[config.mk]
export PLATFORM = asap7
export DESIGN_NAME = wb_bus_master
export DESIGN_NICKNAME = d
export VERILOG_FILES = /design/src/rtl/wb_bus_master.sv
export SDC_FILE = /design/constraint.sdc
export NUM_CORES = 1
export LEC_CHECK = 0
export BUFFER_PORTS_ARGS = -buffer_cell BUFx4_ASAP7_75t_R
export CAP_MARGIN = 0
export CORE_MARGIN = 0.5
export CORE_UTILIZATION = 40
export CORNER = BC
export DETAILED_ROUTE_END_ITERATION = 12
export SLEW_MARGIN = 10
export SYNTH_ARGS = -nofsm -noshare
export SYNTH_HDL_FRONTEND = slang
export SYNTH_SLANG_ARGS = --single-unit
[constraint.sdc]
# times in ps, capacitances in fF
create_clock -name i_clk -period 287 [get_ports i_clk]
set_clock_uncertainty 20 [all_clocks]
set_input_delay 57.4 -clock i_clk [delete_from_list [all_inputs] [get_ports i_clk]]
set_output_delay 57.4 -clock i_clk [all_outputs]
set_load 0.5 [all_outputs]
[src/rtl/wb_bus_master.sv]
// Wishbone pipelined bus master fed by the UART command word stream.
// One outstanding transaction; every accepted command except non-abort
// SPECIAL ops produces exactly one response word.
//
// state | meaning
// IDLE  | no bus cycle open, commands accepted
// REQ   | cyc and stb high, waiting for the slave to take the request
// WAIT  | request taken, cyc high, waiting for ack/err/timeout
module wb_bus_master #(
   parameter int DW      = 32,
   parameter int AW      = 30,
   parameter int TIMEOUT = 1023
) (
   input  logic            i_clk,
   input  logic            i_reset,
   input  logic            i_cmd_stb,
   input  logic [DW+1:0]   i_cmd_word,
   output logic            o_cmd_busy,
   output logic            o_rsp_stb,
   output logic [DW+1:0]   o_rsp_word,
   output logic            o_wb_cyc,
   output logic            o_wb_stb,
   output logic            o_wb_we,
   output logic [AW-1:0]   o_wb_addr,
   output logic [DW-1:0]   o_wb_data,
   output logic [DW/8-1:0] o_wb_sel,
   input  logic            i_wb_stall,
   input  logic            i_wb_ack,
   input  logic            i_wb_err,
   input  logic [DW-1:0]   i_wb_data
);

   localparam int TW = $clog2(TIMEOUT + 1);
   localparam logic [TW-1:0] TIMER_LAST = TW'(TIMEOUT - 1);

   localparam logic [1:0] CMD_READ    = 2'b00;
   localparam logic [1:0] CMD_WRITE   = 2'b01;
   localparam logic [1:0] CMD_ADDR    = 2'b10;
   localparam logic [1:0] CMD_SPECIAL = 2'b11;

   localparam logic [2:0] OP_RESET    = 3'd0;
   localparam logic [2:0] OP_BUS_ERR  = 3'd1;
   localparam logic [2:0] OP_TIMEOUT  = 3'd2;

   localparam logic [DW+1:0] RSP_RESET   = {2'b11, OP_RESET,   {(DW-3){1'b0}}};
   localparam logic [DW+1:0] RSP_BUS_ERR = {2'b11, OP_BUS_ERR, {(DW-3){1'b0}}};
   localparam logic [DW+1:0] RSP_TIMEOUT = {2'b11, OP_TIMEOUT, {(DW-3){1'b0}}};
   localparam logic [DW+1:0] RSP_ACK     = {2'b01, {DW{1'b0}}};

   typedef enum logic [1:0] {IDLE, REQ, WAIT} state_t;

   state_t          state, state_nxt;
   logic [TW-1:0]   timer, timer_nxt;
   logic [AW-1:0]   addr, addr_nxt;
   logic [DW-1:0]   data, data_nxt;
   logic            we, we_nxt;
   logic            inc_en, inc_en_nxt;
   logic            rst_pend;
   logic            rsp_stb, rsp_stb_nxt;
   logic [DW+1:0]   rsp_word, rsp_word_nxt;

   logic [1:0]      cmd_code;
   logic [DW-1:0]   payload;
   logic [2:0]      special_op;
   logic            busy;
   logic            accept;
   logic            abort;

   assign cmd_code   = i_cmd_word[DW+1:DW];
   assign payload    = i_cmd_word[DW-1:0];
   assign special_op = payload[DW-1:DW-3];

   assign busy   = (state != IDLE);
   assign accept = i_cmd_stb && !busy;
   // Abort bypasses busy so a hung or slow transaction can always be killed.
   assign abort  = i_cmd_stb && (cmd_code == CMD_SPECIAL) && (special_op == OP_RESET);

   assign o_cmd_busy = busy;
   assign o_wb_cyc   = busy;
   assign o_wb_stb   = (state == REQ);
   assign o_wb_we    = we;
   assign o_wb_addr  = addr;
   assign o_wb_data  = data;
   assign o_wb_sel   = '1;
   assign o_rsp_stb  = rsp_stb;
   assign o_rsp_word = rsp_word;

   // Next-state, bus and response decisions for the coming edge.
   always_comb begin
      state_nxt    = state;
      timer_nxt    = timer;
      addr_nxt     = addr;
      data_nxt     = data;
      we_nxt       = we;
      inc_en_nxt   = inc_en;
      rsp_stb_nxt  = 1'b0;
      rsp_word_nxt = rsp_word;

      // The post-reset announcement shares the RESET code with abort, so a
      // coincident abort still yields a single identical response.
      if (rst_pend) begin
         rsp_stb_nxt  = 1'b1;
         rsp_word_nxt = RSP_RESET;
      end

      if (abort) begin
         state_nxt    = IDLE;
         we_nxt       = 1'b0;
         rsp_stb_nxt  = 1'b1;
         rsp_word_nxt = RSP_RESET;
      end else begin
         case (state)
            IDLE: begin
               if (accept) begin
                  case (cmd_code)
                     CMD_READ: begin
                        state_nxt = REQ;
                        we_nxt    = 1'b0;
                        timer_nxt = '0;
                     end
                     CMD_WRITE: begin
                        state_nxt = REQ;
                        we_nxt    = 1'b1;
                        data_nxt  = payload;
                        timer_nxt = '0;
                     end
                     CMD_ADDR: begin
                        addr_nxt     = payload[AW-1:0];
                        inc_en_nxt   = !payload[AW];
                        rsp_stb_nxt  = 1'b1;
                        rsp_word_nxt = {CMD_ADDR, payload};
                     end
                     default: ;
                  endcase
               end
            end
            REQ, WAIT: begin
               // ack may arrive while still stalled in REQ; it still ends the cycle.
               if (i_wb_err || i_wb_ack || (timer == TIMER_LAST)) begin
                  state_nxt   = IDLE;
                  we_nxt      = 1'b0;
                  rsp_stb_nxt = 1'b1;
                  if (i_wb_err) begin
                     rsp_word_nxt = RSP_BUS_ERR;
                  end else if (i_wb_ack) begin
                     rsp_word_nxt = we ? RSP_ACK : {2'b00, i_wb_data};
                     if (inc_en) begin
                        addr_nxt = addr + AW'(1);
                     end
                  end else begin
                     rsp_word_nxt = RSP_TIMEOUT;
                  end
               end else begin
                  timer_nxt = timer + TW'(1);
                  if ((state == REQ) && !i_wb_stall) begin
                     state_nxt = WAIT;
                  end
               end
            end
            default: state_nxt = IDLE;
         endcase
      end
   end

   // State and datapath registers; reset arms the one-shot RESET response.
   always_ff @(posedge i_clk) begin
      if (i_reset) begin
         state    <= IDLE;
         timer    <= '0;
         addr     <= '0;
         data     <= '0;
         we       <= 1'b0;
         inc_en   <= 1'b1;
         rst_pend <= 1'b1;
         rsp_stb  <= 1'b0;
         rsp_word <= '0;
      end else begin
         state    <= state_nxt;
         timer    <= timer_nxt;
         addr     <= addr_nxt;
         data     <= data_nxt;
         we       <= we_nxt;
         inc_en   <= inc_en_nxt;
         rst_pend <= 1'b0;
         rsp_stb  <= rsp_stb_nxt;
         rsp_word <= rsp_word_nxt;
      end
   end

endmodule
==> results.txt, run 1 <==
The buffers plus inverters on the worst setup path is 1. The post-CTS setup buffer count came out at 0. The maximum VDD drop is 4.41 mV. The number of pins exceeding their max-slew limit in the final report was 0. The total I/O pin count is about 180. The TritonCTS clock tree is built.

The layout overhead on the synthesized area is 26.8%. Summed over all nets, wire length on M4 after detailed routing comes to 180 µm. The height of the die came out at 15.5 µm. The Yosys warning count is 1.

The H-tree generated during clock tree synthesis spans 3 levels. Entering global routing, the biggest net connects 45 pins. The master of the slowest instance on the critical path is DFFHQNx1_ASAP7_75t_R. CTS saw 112 sinks. The final total negative setup slack is 0 ps. The flow ran to the end, and the final reports show no timing, DRC or antenna violations. For the worst setup path, the data required time is 310 ps. Row generation in the floorplan step produced 53 rows. The iteration count of the initial detailed-routing pass came out at 3.

Of the cells placed in the final design, the portion with a size suffix greater than 1 is 42.4%. The first global-routing pass estimated 3200 µm of wire. In this run the worst path has a maximum fanout of 12. The total of hold buffers inserted after clock tree synthesis came out at 0. Sequential cells were found to cover 38.7% of the synthesized design area.

The part of the cycle the worst path needs came out at 92.0%. Walking the worst path, the cells encountered are OR4x1, OR5x1, AOI21x1, OA21x2, BUFx6f, AND2x2, AO32x2. The synthesized flop and latch total is 112. The worst-skew pair later-pin latency is 52 ps. The wire length on M2 came out at 836 µm. From left edge to right edge, the die measures 15.5 µm. The starting density of the core is 40.8%.

Dividing the synthesized area by the synthesized cell count gives 0.122 µm². The depth of the worst register-to-register path is 7. The number of vias after detailed routing is 6844. The library cells used most frequently in the layout, excluding fill and tap cells, are BUFx4_ASAP7_75t_R, INVx1_ASAP7_75t_R, DFFHQNx1_ASAP7_75t_R. Setup violations remaining at the end of the flow were counted as 0. Leaving out fill and tap cells, the most frequent cell in the layout is BUFx4_ASAP7_75t_R. Port buffering added between 150 and 200 buffers.

In this run the static leakage power is 68.8 nW. The final core area utilization is 51.7%. The final-report hold violation count came to 0. Overall power consumption after layout is estimated at ~1.6 mW. Setup repair after global routing left no endpoint under its margin.

The highest layer touched by signal routing is M5. The wire length after detailed routing is 2040 µm. STA classifies the critical path endpoint as a flip-flop.

In the post-synthesis netlist, the biggest area contributors are DFFHQNx1_ASAP7_75t_R, OA21x2_ASAP7_75t_R, OA211x2_ASAP7_75t_R. Counting the buffers created by CTS gives 9. The portion of synthesized cell area occupied by the leading cell type is 38.7%. The post-place setup slack is 21.2 ps.

The number of antenna repair diodes came out at 0. The routed wirelength normalized by instance count came out at 2.11 µm. The slack of the critical path came out at 23.0 ps.

In this design, the stage delay of the slowest critical-path cell is 47 ps. The cell count after synthesis is 691. STA classifies the critical path startpoint as a flip-flop. The standard cell core area came out at 207 µm². The tree is rooted in a BUFx4_ASAP7_75t_R. Across the run, the number of max-cap violations was 0. No sink is reached through more buffers than the 2 on the longest clock path. The total length of routed M3 wires came out at 958 µm. The area of the die came out at 241 µm². The library cell with the largest summed area after synthesis is DFFHQNx1_ASAP7_75t_R. The hold path depth is 3. The count of cells resized by post-cts repair is 0. The power per unit of standard cell area is 15400 nW/µm². The clock edge transition at the registers on the reported setup and hold paths is 23 ps. The fmax is ~3.8 GHz. The final net count is between 900 and 1000. The HPWL reported at the end of detailed placement came out at 1500 µm. The post-route DRC violation count came out at 0. The post-detailed-route count of antenna-violating nets is 0. The total global routing overflow came out at 0. The final weighted congestion of routability-driven global placement is ~0.54. The post-layout minimum cycle time is roughly 260 ps. Synthesis instantiated 33 different standard cells from the library. The all-layer global routing usage came out at ~10%. The average via count per standard cell is 7.08.

The number of DRC violations after detailed-routing iteration 0 is 143. The worst setup path is of the reg2reg kind. The number of global-route vias before repair came out at 6664. The relative slew slack is 74.5%. The transition time at the pin with the least slew margin came out at 81.7 ps. The arrival time of data at the critical path endpoint is 288 ps. The worst hold-check path type is in2reg. The number of cells on the critical path is 7. The kind of cell with the highest combined delay along the critical path is simple AND/OR/NAND/NOR gates.

The post-synth design cell area came out at approximately 84 µm².
-- tightest hold or removal path: stages --
cell and delay [ps]:
BUFx4_ASAP7_75t_R 17, NAND2x1_ASAP7_75t_R 11, AOI21x1_ASAP7_75t_R 8
-- logic make-up after synthesis --
family	share of synthesized area [%]
compound gates	28.7
simple gates	20.7
buf+inv	10.8
flops	38.7
xor+xnor	1.14
other cells	0.0518
-- per-layer routing --
layer,track usage [%],vias up
M4,3.20,112
M7,0,-
M3,20.1,434
M2,23.8,3627
M1,-,2671
M5,2.53,0
M6,0,0
-- final timing paths --
kind	start	end	slack, ps
max	timer[6]$_SDFFE_PP0P_	o_wb_addr[29]$_SDFFE_PP0P_	23
min	i_cmd_word[12]	o_wb_addr[12]$_SDFFE_PP0P_	9
max reg2reg	timer[6]$_SDFFE_PP0P_	o_wb_addr[29]$_SDFFE_PP0P_	23
min reg2reg	inc_en$_SDFFE_PP1P_	inc_en$_SDFFE_PP1P_	26
-- stage by stage --
stage | cell area (µm²) | cells | hold WS (ps)
floorplan | 84.6 | 694 | 20.3
global placement | 104 | 951 | 24.4
detailed placement | 104 | 951 | 24.4
CTS | 107 | 966 | 7.71
global route | 107 | 966 | 7.07
finish | 107 | 966 | 9.09
-- Yosys cell counts --
cell type	number
INVx1_ASAP7_75t_R	114
DFFHQNx1_ASAP7_75t_R	112
OA21x2_ASAP7_75t_R	58
NAND2x1_ASAP7_75t_R	47
NOR2x1_ASAP7_75t_R	47
BUFx2_ASAP7_75t_R	45
OA211x2_ASAP7_75t_R	45
AO22x1_ASAP7_75t_R	33
AO21x1_ASAP7_75t_R	30
OR3x1_ASAP7_75t_R	23
AND2x2_ASAP7_75t_R	22
AND3x1_ASAP7_75t_R	13
AO32x1_ASAP7_75t_R	13
OAI21x1_ASAP7_75t_R	13
OR4x1_ASAP7_75t_R	13
OR2x2_ASAP7_75t_R	12
AOI21x1_ASAP7_75t_R	11
OR5x1_ASAP7_75t_R	7
AND4x1_ASAP7_75t_R	4
AO221x1_ASAP7_75t_R	4
XOR2x2_ASAP7_75t_R	4
AOI221x1_ASAP7_75t_R	3
BUFx3_ASAP7_75t_R	3
BUFx6f_ASAP7_75t_R	3
AOI211x1_ASAP7_75t_R	2
NOR3x1_ASAP7_75t_R	2
XNOR2x2_ASAP7_75t_R	2
AND5x1_ASAP7_75t_R	1
AO32x2_ASAP7_75t_R	1
BUFx4f_ASAP7_75t_R	1
OA33x2_ASAP7_75t_R	1
OR4x2_ASAP7_75t_R	1
TIEHIx1_ASAP7_75t_R	1
-- power breakdown --
group	switching (mW)	internal [mW]	total [mW]
registers	0.0468	0.665	0.712
logic	0.196	0.254	0.449
clock network	0.202	0.284	0.486
-- flip-flops by register name, summed over array words and instances (netlist names) --
name and flops:
o_rsp_stb 1, o_wb_we 1, rst_pend 1, o_rsp_word 34
timer 10, o_wb_addr 30, state 2, o_wb_data 32
inc_en 1
-- final cells by class --
class / count / area [µm²]
tie: 4 / 0.175
inverter: 114 / 4.99
timing repair buffer: 203 / 20.6
fill: 1115 / 100
clock buffer: 15 / 2.93
sequential: 112 / 32.7
multi-input combinational: 412 / 42.7
tap: 106 / 3.09
(Power assumes the default switching activity.)
==> run 2: changes to the inputs <==
--- a/config.mk
+++ b/config.mk
@@ -7,10 +7,11 @@
 export LEC_CHECK = 0
 export BUFFER_PORTS_ARGS = -buffer_cell BUFx4_ASAP7_75t_R
 export CAP_MARGIN = 0
-export CORE_MARGIN = 0.5
+export CORE_MARGIN = 2.5
 export CORE_UTILIZATION = 40
 export CORNER = BC
 export DETAILED_ROUTE_END_ITERATION = 12
+export PLACE_DENSITY = 0.67
 export SLEW_MARGIN = 10
 export SYNTH_ARGS = -nofsm -noshare
 export SYNTH_HDL_FRONTEND = slang
==> constraint.sdc (replaced) <==
# times in ps, capacitances in fF
create_clock -name i_clk -period 241 [get_ports i_clk]
set_clock_uncertainty 20 [all_clocks]
set_input_delay 48.2 -clock i_clk [delete_from_list [all_inputs] [get_ports i_clk]]
set_output_delay 48.2 -clock i_clk [all_outputs]
set_load 0.5 [all_outputs]
==> run 2 against run 1 <==
Total power is 14% higher. Via count is 5.2% higher. Register-to-register slack lost 30 ps. Critical path type unchanged. Wire length up 20%. Highest routed layer unchanged. The run now ends with negative setup slack unresolved.
==> results.txt, run 2 (synthesis gave the netlist of run 1 again) <==
The relative slew slack is 80.9% (+6.4 points). The root buffer cell chosen for the clock tree is BUFx4_ASAP7_75t_R. The cell-internal power came out at 1.31 mW (+8.9%). The number of DRC violations after detailed-routing iteration 0 came out at 127 (-11%). The all-layer global routing usage is 7.44% (-2.7 points).

The final net count was 1012 (+9.1%). Setup repair after global routing could not meet its margin everywhere. The cell area after layout is 114 µm² (+6.1%). The iteration count of the initial detailed-routing pass is 4 (+1). The combinational share of power came out at 33.2% (+5.9 points).

TritonCTS built the clock tree. The critical path is of the reg2reg type. The number of vias after detailed routing was 7201 (+5.2%). The final reports fail on negative setup slack. The uppermost metal layer occupied by signal nets is M5. The total global routing overflow came out at 0 (unchanged). The power per unit of standard cell area is 16500 nW/µm² (+7.0%). The leakage component of the power came out at 76.6 nW (+11%). The worst-skew pair later-pin latency came out at 51 ps (about the same). The routed wirelength normalized by instance count is 2.33 µm (+10%). The total of max-cap violations came to 0 (unchanged).

The flow ran to the end, but the final reports show violations. The area of the die came out at 381 µm² (+58%). The final-report hold violation count was 0 (unchanged). The height of the die is 19.5 µm (+26%). The wire length after detailed routing came out at 2450 µm (+20%). The number of clock sinks is 112 (unchanged).

The required time at the endpoint of the critical path is 260 ps (-51 ps). The post-layout minimum cycle time is 248 ps (-16.2 ps). The average via count per standard cell is 6.86 (-3.2%).

The transition time at the pin with the least slew margin was 61.1 ps (-20.6 ps). The net switching power figure came out at 0.560 mW (+26%). The arrival time of data at the critical path endpoint came to 267 ps (-21 ps).

The HPWL reported at the end of detailed placement is 1910 µm (+27%). The part of the cycle the worst path needs is 103% (+11 points). The number of pins exceeding their max-slew limit in the final report came to 0 (unchanged). The number of clock buffers inserted by TritonCTS came out at 9 (unchanged).

The switching power share of the total came out at 29.9% (+3.0 points). The layout filler cell count came out at 1062 (-4.8%). The final core area utilization came out at 54.9% (+3.2 points). The fmax came out at 4.04 GHz (+6.6%). The pin count of the biggest net entering global routing is 37 (-18%). The number of buffers between clock root and the deepest sink came to 2 (unchanged). The starting density of the core is 40.8% (unchanged). The worst reg-to-reg setup slack is -7 ps (-30 ps). The share of layout cells above drive strength 1 is 47.7% (+5.2 points). The number of global-route vias before repair is 6780 (+1.7%). The first-pass GRT wire length is 3670 µm (+15%). The slack of the critical path was -6.79 ps (-29.8 ps). The clock edge transition at the registers on the reported setup and hold paths is 24 ps (about the same). The worst hold-check path type is in2reg. The proportion of power drawn by flip-flops and latches is 44.7% (+1.5 points). The post-detailed-route count of antenna-violating nets is 0 (unchanged). The standard cell core area is 207 µm² (unchanged).

The number of antenna repair diodes is 0 (unchanged). The number of input and output port buffers inserted came to 172 (unchanged). The post-placement cell area came out at 108 µm² (+4.0%). The most critical setup path has its startpoint at o_wb_addr[3]$_SDFFE_PP0P_. The final weighted congestion of routability-driven global placement came out at 0.541 (+0.78%). The total I/O pin count came out at 177 (unchanged). STA classifies the critical path endpoint as a flip-flop. From synthesis to final layout, the design area changed by 34.6%.

The maximum VDD drop came to 4.74 mV (+7.5%). Leaving out fill and tap cells, the most frequent cell in the layout is BUFx4_ASAP7_75t_R. STA classifies the critical path startpoint as a flip-flop.

The count of endpoints failing setup in the final report is 12 (+12). The worst hold path begins at i_cmd_word[1]. The CTS H-tree depth came out at 3 (unchanged).

The total length of routed M3 wires is 1170 µm (+22%). The wire length on M2 is 899 µm (+7.5%). The worst-path maximum fanout is 3 (-9). The part of the total power dissipated in the clock network came to 22.1% (-7.4 points).

The post-route DRC violation count came out at 0 (unchanged). The amount of wire on M4 after detailed routing came out at 254 µm (+41%). The worst register-to-register path begins at o_wb_addr[3]$_SDFFE_PP0P_. In the layout the commonest cells are BUFx4_ASAP7_75t_R, INVx1_ASAP7_75t_R, DFFHQNx1_ASAP7_75t_R. The number of flip-flops in the largest register came out at 34 (unchanged). The total number of placement rows is 53 (unchanged). The die boundary width came out at 19.5 µm (+26%). The overall power consumption is 1.87 mW (+14%).
==> run 2: cell types whose count changed in the layout (fill, tap and decap cells not counted), moves of 3 or more <==
cell	before	now
AND2x4_ASAP7_75t_R	0	3
BUFx6f_ASAP7_75t_R	5	12
BUFx12_ASAP7_75t_R	3	0
BUFx3_ASAP7_75t_R	26	70
AND2x2_ASAP7_75t_R	22	19
BUFx2_ASAP7_75t_R	0	30
==> run 2: cell type report <==
| class | instances | area [µm²] | area share [%] |
|---|---|---|---|
| Tie cell | 4 | 0.175 | 0.154 |
| Timing Repair Buffer | 287 | 28.0 | 24.7 |
| Tap cell | 106 | 3.09 | 2.72 |
| Clock inverter | 5 | 0.467 | 0.411 |
| Inverter | 114 | 4.99 | 4.39 |
| Sequential cell | 112 | 32.7 | 28.7 |
| Clock buffer | 10 | 1.36 | 1.19 |
| Multi-Input combinational cell | 412 | 42.9 | 37.7 |
==> run 2: power groups by stage <==
stage	sequential, mW	combinational [mW]	clock [mW]
detailed placement	0.864	0.593	0
CTS	0.836	0.612	0.416
global placement	0.864	0.587	0
floorplan	0.867	0.351	0
finish	0.836	0.620	0.414
global route	0.840	0.649	0.437
==> run 2: critical path, stage by stage (launching register included) <==
cell and delay (ps):
DFFHQNx1_ASAP7_75t_R 42, OR5x1_ASAP7_75t_R 39, OR5x1_ASAP7_75t_R 39, BUFx3_ASAP7_75t_R 18
OR3x1_ASAP7_75t_R 25, XNOR2x2_ASAP7_75t_R 20, OA211x2_ASAP7_75t_R 22, AOI211x1_ASAP7_75t_R 10
==> run 2: final timing paths <==
check / depth (start not counted) / endpoint
max reg2reg: 7 / o_wb_addr[22]$_SDFFE_PP0P_
max: 7 / o_wb_addr[22]$_SDFFE_PP0P_
min reg2reg: 2 / inc_en$_SDFFE_PP1P_
min: 2 / o_wb_data[1]$_SDFFE_PP0P_
==> run 2: stage by stage <==
| step | worst slack (ps) | hold slack, ps | instances | TNS (ps) |
|---|---|---|---|---|
| after floorplan | -25.9 | 19.0 | 694 | -191 |
| after global placement | -16.6 | 23.4 | 996 | -451 |
| after detailed placement | -18.1 | 24.1 | 996 | -510 |
| after CTS | -6.66 | 0.0248 | 1037 | -26.7 |
| after global routing | -11.9 | 0.130 | 1050 | -134 |
| final | -6.79 | 3.41 | 1050 | -43.2 |
==> run 2: timing repair <==
action / 4_1_cts / 5_1_grt
pin swaps: 7 / 13
endpoints found under the hold margin: 20 / 10
setup buffers: 5 / 3
endpoints found under the setup margin: 12 / 36
hold buffers: 20 / 9
gates resized for setup: 5 / 6
cloned: 1 / 1
==> run 2: metal layers <==
| layer | vias to the layer above | track usage (%) |
|---|---|---|
| M5 | 0 | 2.87 |
| M7 | - | 0 |
| M2 | 3831 | 15.2 |
| M4 | 116 | 3.20 |
| M6 | 0 | 0 |
| M3 | 415 | 14.9 |
| M1 | 2839 | - |
==> run 3: changes to the inputs <==
--- a/config.mk
+++ b/config.mk
@@ -10,8 +10,9 @@
 export CORE_MARGIN = 2.5
 export CORE_UTILIZATION = 40
 export CORNER = BC
+export CTS_CLUSTER_SIZE = 25
 export DETAILED_ROUTE_END_ITERATION = 12
-export PLACE_DENSITY = 0.67
+export PLACE_DENSITY = 0.64
 export SLEW_MARGIN = 10
 export SYNTH_ARGS = -nofsm -noshare
 export SYNTH_HDL_FRONTEND = slang
==> constraint.sdc (replaced) <==
# times in ps, capacitances in fF
create_clock -name i_clk -period 241 [get_ports i_clk]
set_clock_uncertainty 20 [all_clocks]
set_input_delay 24.1 -clock i_clk [delete_from_list [all_inputs] [get_ports i_clk]]
set_output_delay 24.1 -clock i_clk [all_outputs]
set_load 0.5 [all_outputs]
==> run 3 against run 2 <==
Critical path type unchanged. Core utilization is 3.8 points higher. Maximum frequency rose by 1.9%. Via count increased by 9.4%. Die area unchanged. Critical path depth is the same. Design area grew 7.0%. The run still ends with negative setup slack unresolved. Wire length increased by 6.1%.
==> results.txt, run 3 (synthesis gave the netlist of run 1 again) <==
STA classifies the critical path endpoint as a flip-flop. The post-route DRC violation count was 0 (unchanged). The slack of the critical path is -2.20 ps (+4.59 ps).

The flow ran to the end, but the final reports show violations. Walking the worst path, the cells encountered are OR4x1, OR5x1, AOI21x1, OAI21x1, BUFx6f, AO221x1, OA211x2. The final-report hold violation count is 0 (unchanged). The first-pass GRT wire length came out at 3890 µm (+5.9%). The die boundary width was 19.5 µm (unchanged).

The post-layout minimum cycle time came to 243 ps (-4.59 ps). The net switching power figure came out at 0.562 mW (+0.45%). The arrival time of data at the critical path endpoint is 273 ps (+7 ps). The checks that failed: negative setup slack.

The part of the total power dissipated in the clock network came out at 21.5% (-0.6 points). The buffers plus inverters on the worst setup path is 1 (unchanged). The master of the slowest instance on the critical path is DFFHQNx1_ASAP7_75t_R. The routed wirelength normalized by instance count came out at 2.24 µm (-4.0%). The total of max-cap violations is 0 (unchanged). The area growth from synthesis to layout is 43.9%.

The layout filler cell count came out at 1087 (+2.4%). The post-detailed-route count of antenna-violating nets came out at 0 (unchanged). The leakage component of the power is 81.7 nW (+6.7%).

The number of DRC violations after detailed-routing iteration 0 came to 169 (+33%). The worst-skew pair later-pin latency is 52 ps (about the same). The number of clock sinks is 112 (unchanged). The height of the die came out at 19.5 µm (unchanged).

The area of the die is 381 µm² (unchanged). The number of clock buffers inserted by TritonCTS was 9 (unchanged). The starting density of the core is 40.8% (unchanged). The average via count per standard cell came to 6.79 (-0.94%). The clock edge transition at the registers on the reported setup and hold paths came out at 24 ps (about the same). The library cells used most frequently in the layout, excluding fill and tap cells, are BUFx4_ASAP7_75t_R, BUFx2_ASAP7_75t_R, INVx1_ASAP7_75t_R.

The post-placement cell area came out at 108 µm² (-0.27%). The biggest cell delay along the critical path was 42 ps (about the same). The combinational share of power was 34.6% (+1.4 points). The total I/O pin count was 177 (unchanged). The share of layout cells above drive strength 1 came out at 53.1% (+5.5 points).

The cell family with the largest share of critical-path delay is compound AO/OA/AOI/OAI gates. The cell sitting at the root of the clock tree is a BUFx4_ASAP7_75t_R. The iteration count of the initial detailed-routing pass is 4 (unchanged). The number of buffers between clock root and the deepest sink came out at 2 (unchanged).

TritonCTS built the clock tree. The number of input and output port buffers inserted is 172 (unchanged). The worst setup path is launched from a flip-flop. The relative slew slack is 78.0% (-2.9 points). The total global routing overflow is 0 (unchanged). The all-layer global routing usage is 7.84% (+0.40 points). The final weighted congestion of routability-driven global placement is 0.542 (+0.13%). The number of vias after detailed routing came to 7881 (+9.4%). The worst hold path belongs to the class in2reg. The library cell used most frequently in the layout, excluding fill and tap cells, is BUFx4_ASAP7_75t_R.

The transition time at the pin with the least slew margin is 70.4 ps (+9.31 ps). The worst-path maximum fanout came out at 8 (+5). The HPWL reported at the end of detailed placement is 1910 µm (+0.11%). Setup repair after global routing could not meet its margin everywhere. The number of global-route vias before repair came out at 7245 (+6.9%). The standard cell core area is 207 µm² (unchanged). The final net count was 1121 (+11%). The proportion of power drawn by flip-flops and latches is 43.9% (-0.8 points). The number of standard cells in the final layout excluding fillers came out at 1160 (+10%).

The wire length after detailed routing came out at 2600 µm (+6.1%). The number of antenna repair diodes came to 0 (unchanged). The number of pins exceeding their max-slew limit in the final report came out at 0 (unchanged).

The count of endpoints failing setup in the final report is 4 (-8). The fmax is 4.11 GHz (+1.9%). The required time at the endpoint of the critical path came to 271 ps (+11 ps). The power per unit of standard cell area is 15700 nW/µm² (-4.8%).

The cell-internal power is 1.34 mW (+2.4%). The CTS H-tree depth is 3 (unchanged). The pin count of the biggest net entering global routing was 39 (+5.4%). The total number of placement rows is 53 (unchanged). The post-placement cell count is 992 (-0.40%). The final core area utilization came out at 58.7% (+3.8 points).

By startpoint and endpoint, the worst setup path is classified as reg2reg. The cell area after layout came out at 122 µm² (+7.0%). The switching power share of the total came out at 29.5% (-0.40 points). The number of flip-flops in the largest register was 34 (unchanged). The maximum VDD drop came out at 4.24 mV (-10%). The part of the cycle the worst path needs came out at 101% (-1.9 points).
## run 3: cell count changes in the layout (fill, tap and decap cells not counted), sizes merged
cell / change
INV: -3
BUF: +113
## run 3: final cells by class
class / instances / area (µm²) / share of cell area, %
clock buffers: 14 / 1.62 / 1.33
inverters: 114 / 4.99 / 4.10
multi-input cells: 412 / 42.9 / 35.2
clock inverters: 2 / 0.219 / 0.180
flip-flops and latches: 112 / 32.7 / 26.9
repair buffers: 396 / 36.0 / 29.6
tie cells: 4 / 0.175 / 0.144
well taps: 106 / 3.09 / 2.54
## run 3: worst paths after layout
kind	slack, ps	startpoint	cells after the start	end
hold reg to reg	27	inc_en$_SDFFE_PP1P_	2	inc_en$_SDFFE_PP1P_
setup reg to reg	-2	timer[7]$_SDFFE_PP0P_	7	o_wb_addr[26]$_SDFFE_PP0P_
setup / recovery	-2	timer[7]$_SDFFE_PP0P_	7	o_wb_addr[26]$_SDFFE_PP0P_
hold / removal	2	i_cmd_word[27]	5	o_wb_addr[27]$_SDFFE_PP0P_
## run 3: power by group through the flow
stage | sequential, mW | clock, mW | combinational (mW)
6_report | 0.836 | 0.410 | 0.659
3_5_place_dp | 0.864 | 0 | 0.590
2_1_floorplan | 0.867 | 0 | 0.351
5_1_grt | 0.839 | 0.430 | 0.690
3_3_place_gp | 0.863 | 0 | 0.586
4_1_cts | 0.836 | 0.412 | 0.645
## run 3: per-layer routing
layer / routed length [µm] / global-route usage [%] / vias up
M7: 0 / 0 / -
M6: 0 / 0 / 0
M5: 118 / 2.43 / 2
M4: 276 / 3.15 / 115
M3: 1240 / 15.8 / 488
M2: 963 / 16.7 / 4218
M1: - / - / 3058
## run 3: metrics by stage
stage          hold WS [ps]  worst slack, ps  setup TNS [ps]  power (mW)
3_3_place_gp           24.1           0.0651               0        1.45
3_5_place_dp           25.2            -3.77           -12.0        1.45
6_report               2.14            -2.20           -5.21        1.90
4_1_cts               0.243            0.240               0        1.89
2_1_floorplan         -5.10            -25.9            -191        1.22
5_1_grt               0.900            -7.66           -70.2        1.96
## run 3: what timing repair did
action | 4_1_cts | 5_1_grt
cloned | 0 | 2
pin swaps | 4 | 8
gates resized for setup | 2 | 9
hold buffers | 136 | 4
endpoints found under the hold margin | 100 | 5
setup endpoints to repair | 5 | 23
setup buffers | 4 | 7
## run 3: worst min-delay path, delay by kind of cell
kind                   cells  cell delay [ps]
AO/OA/AOI/OAI              2               18
buffers and inverters      3               42
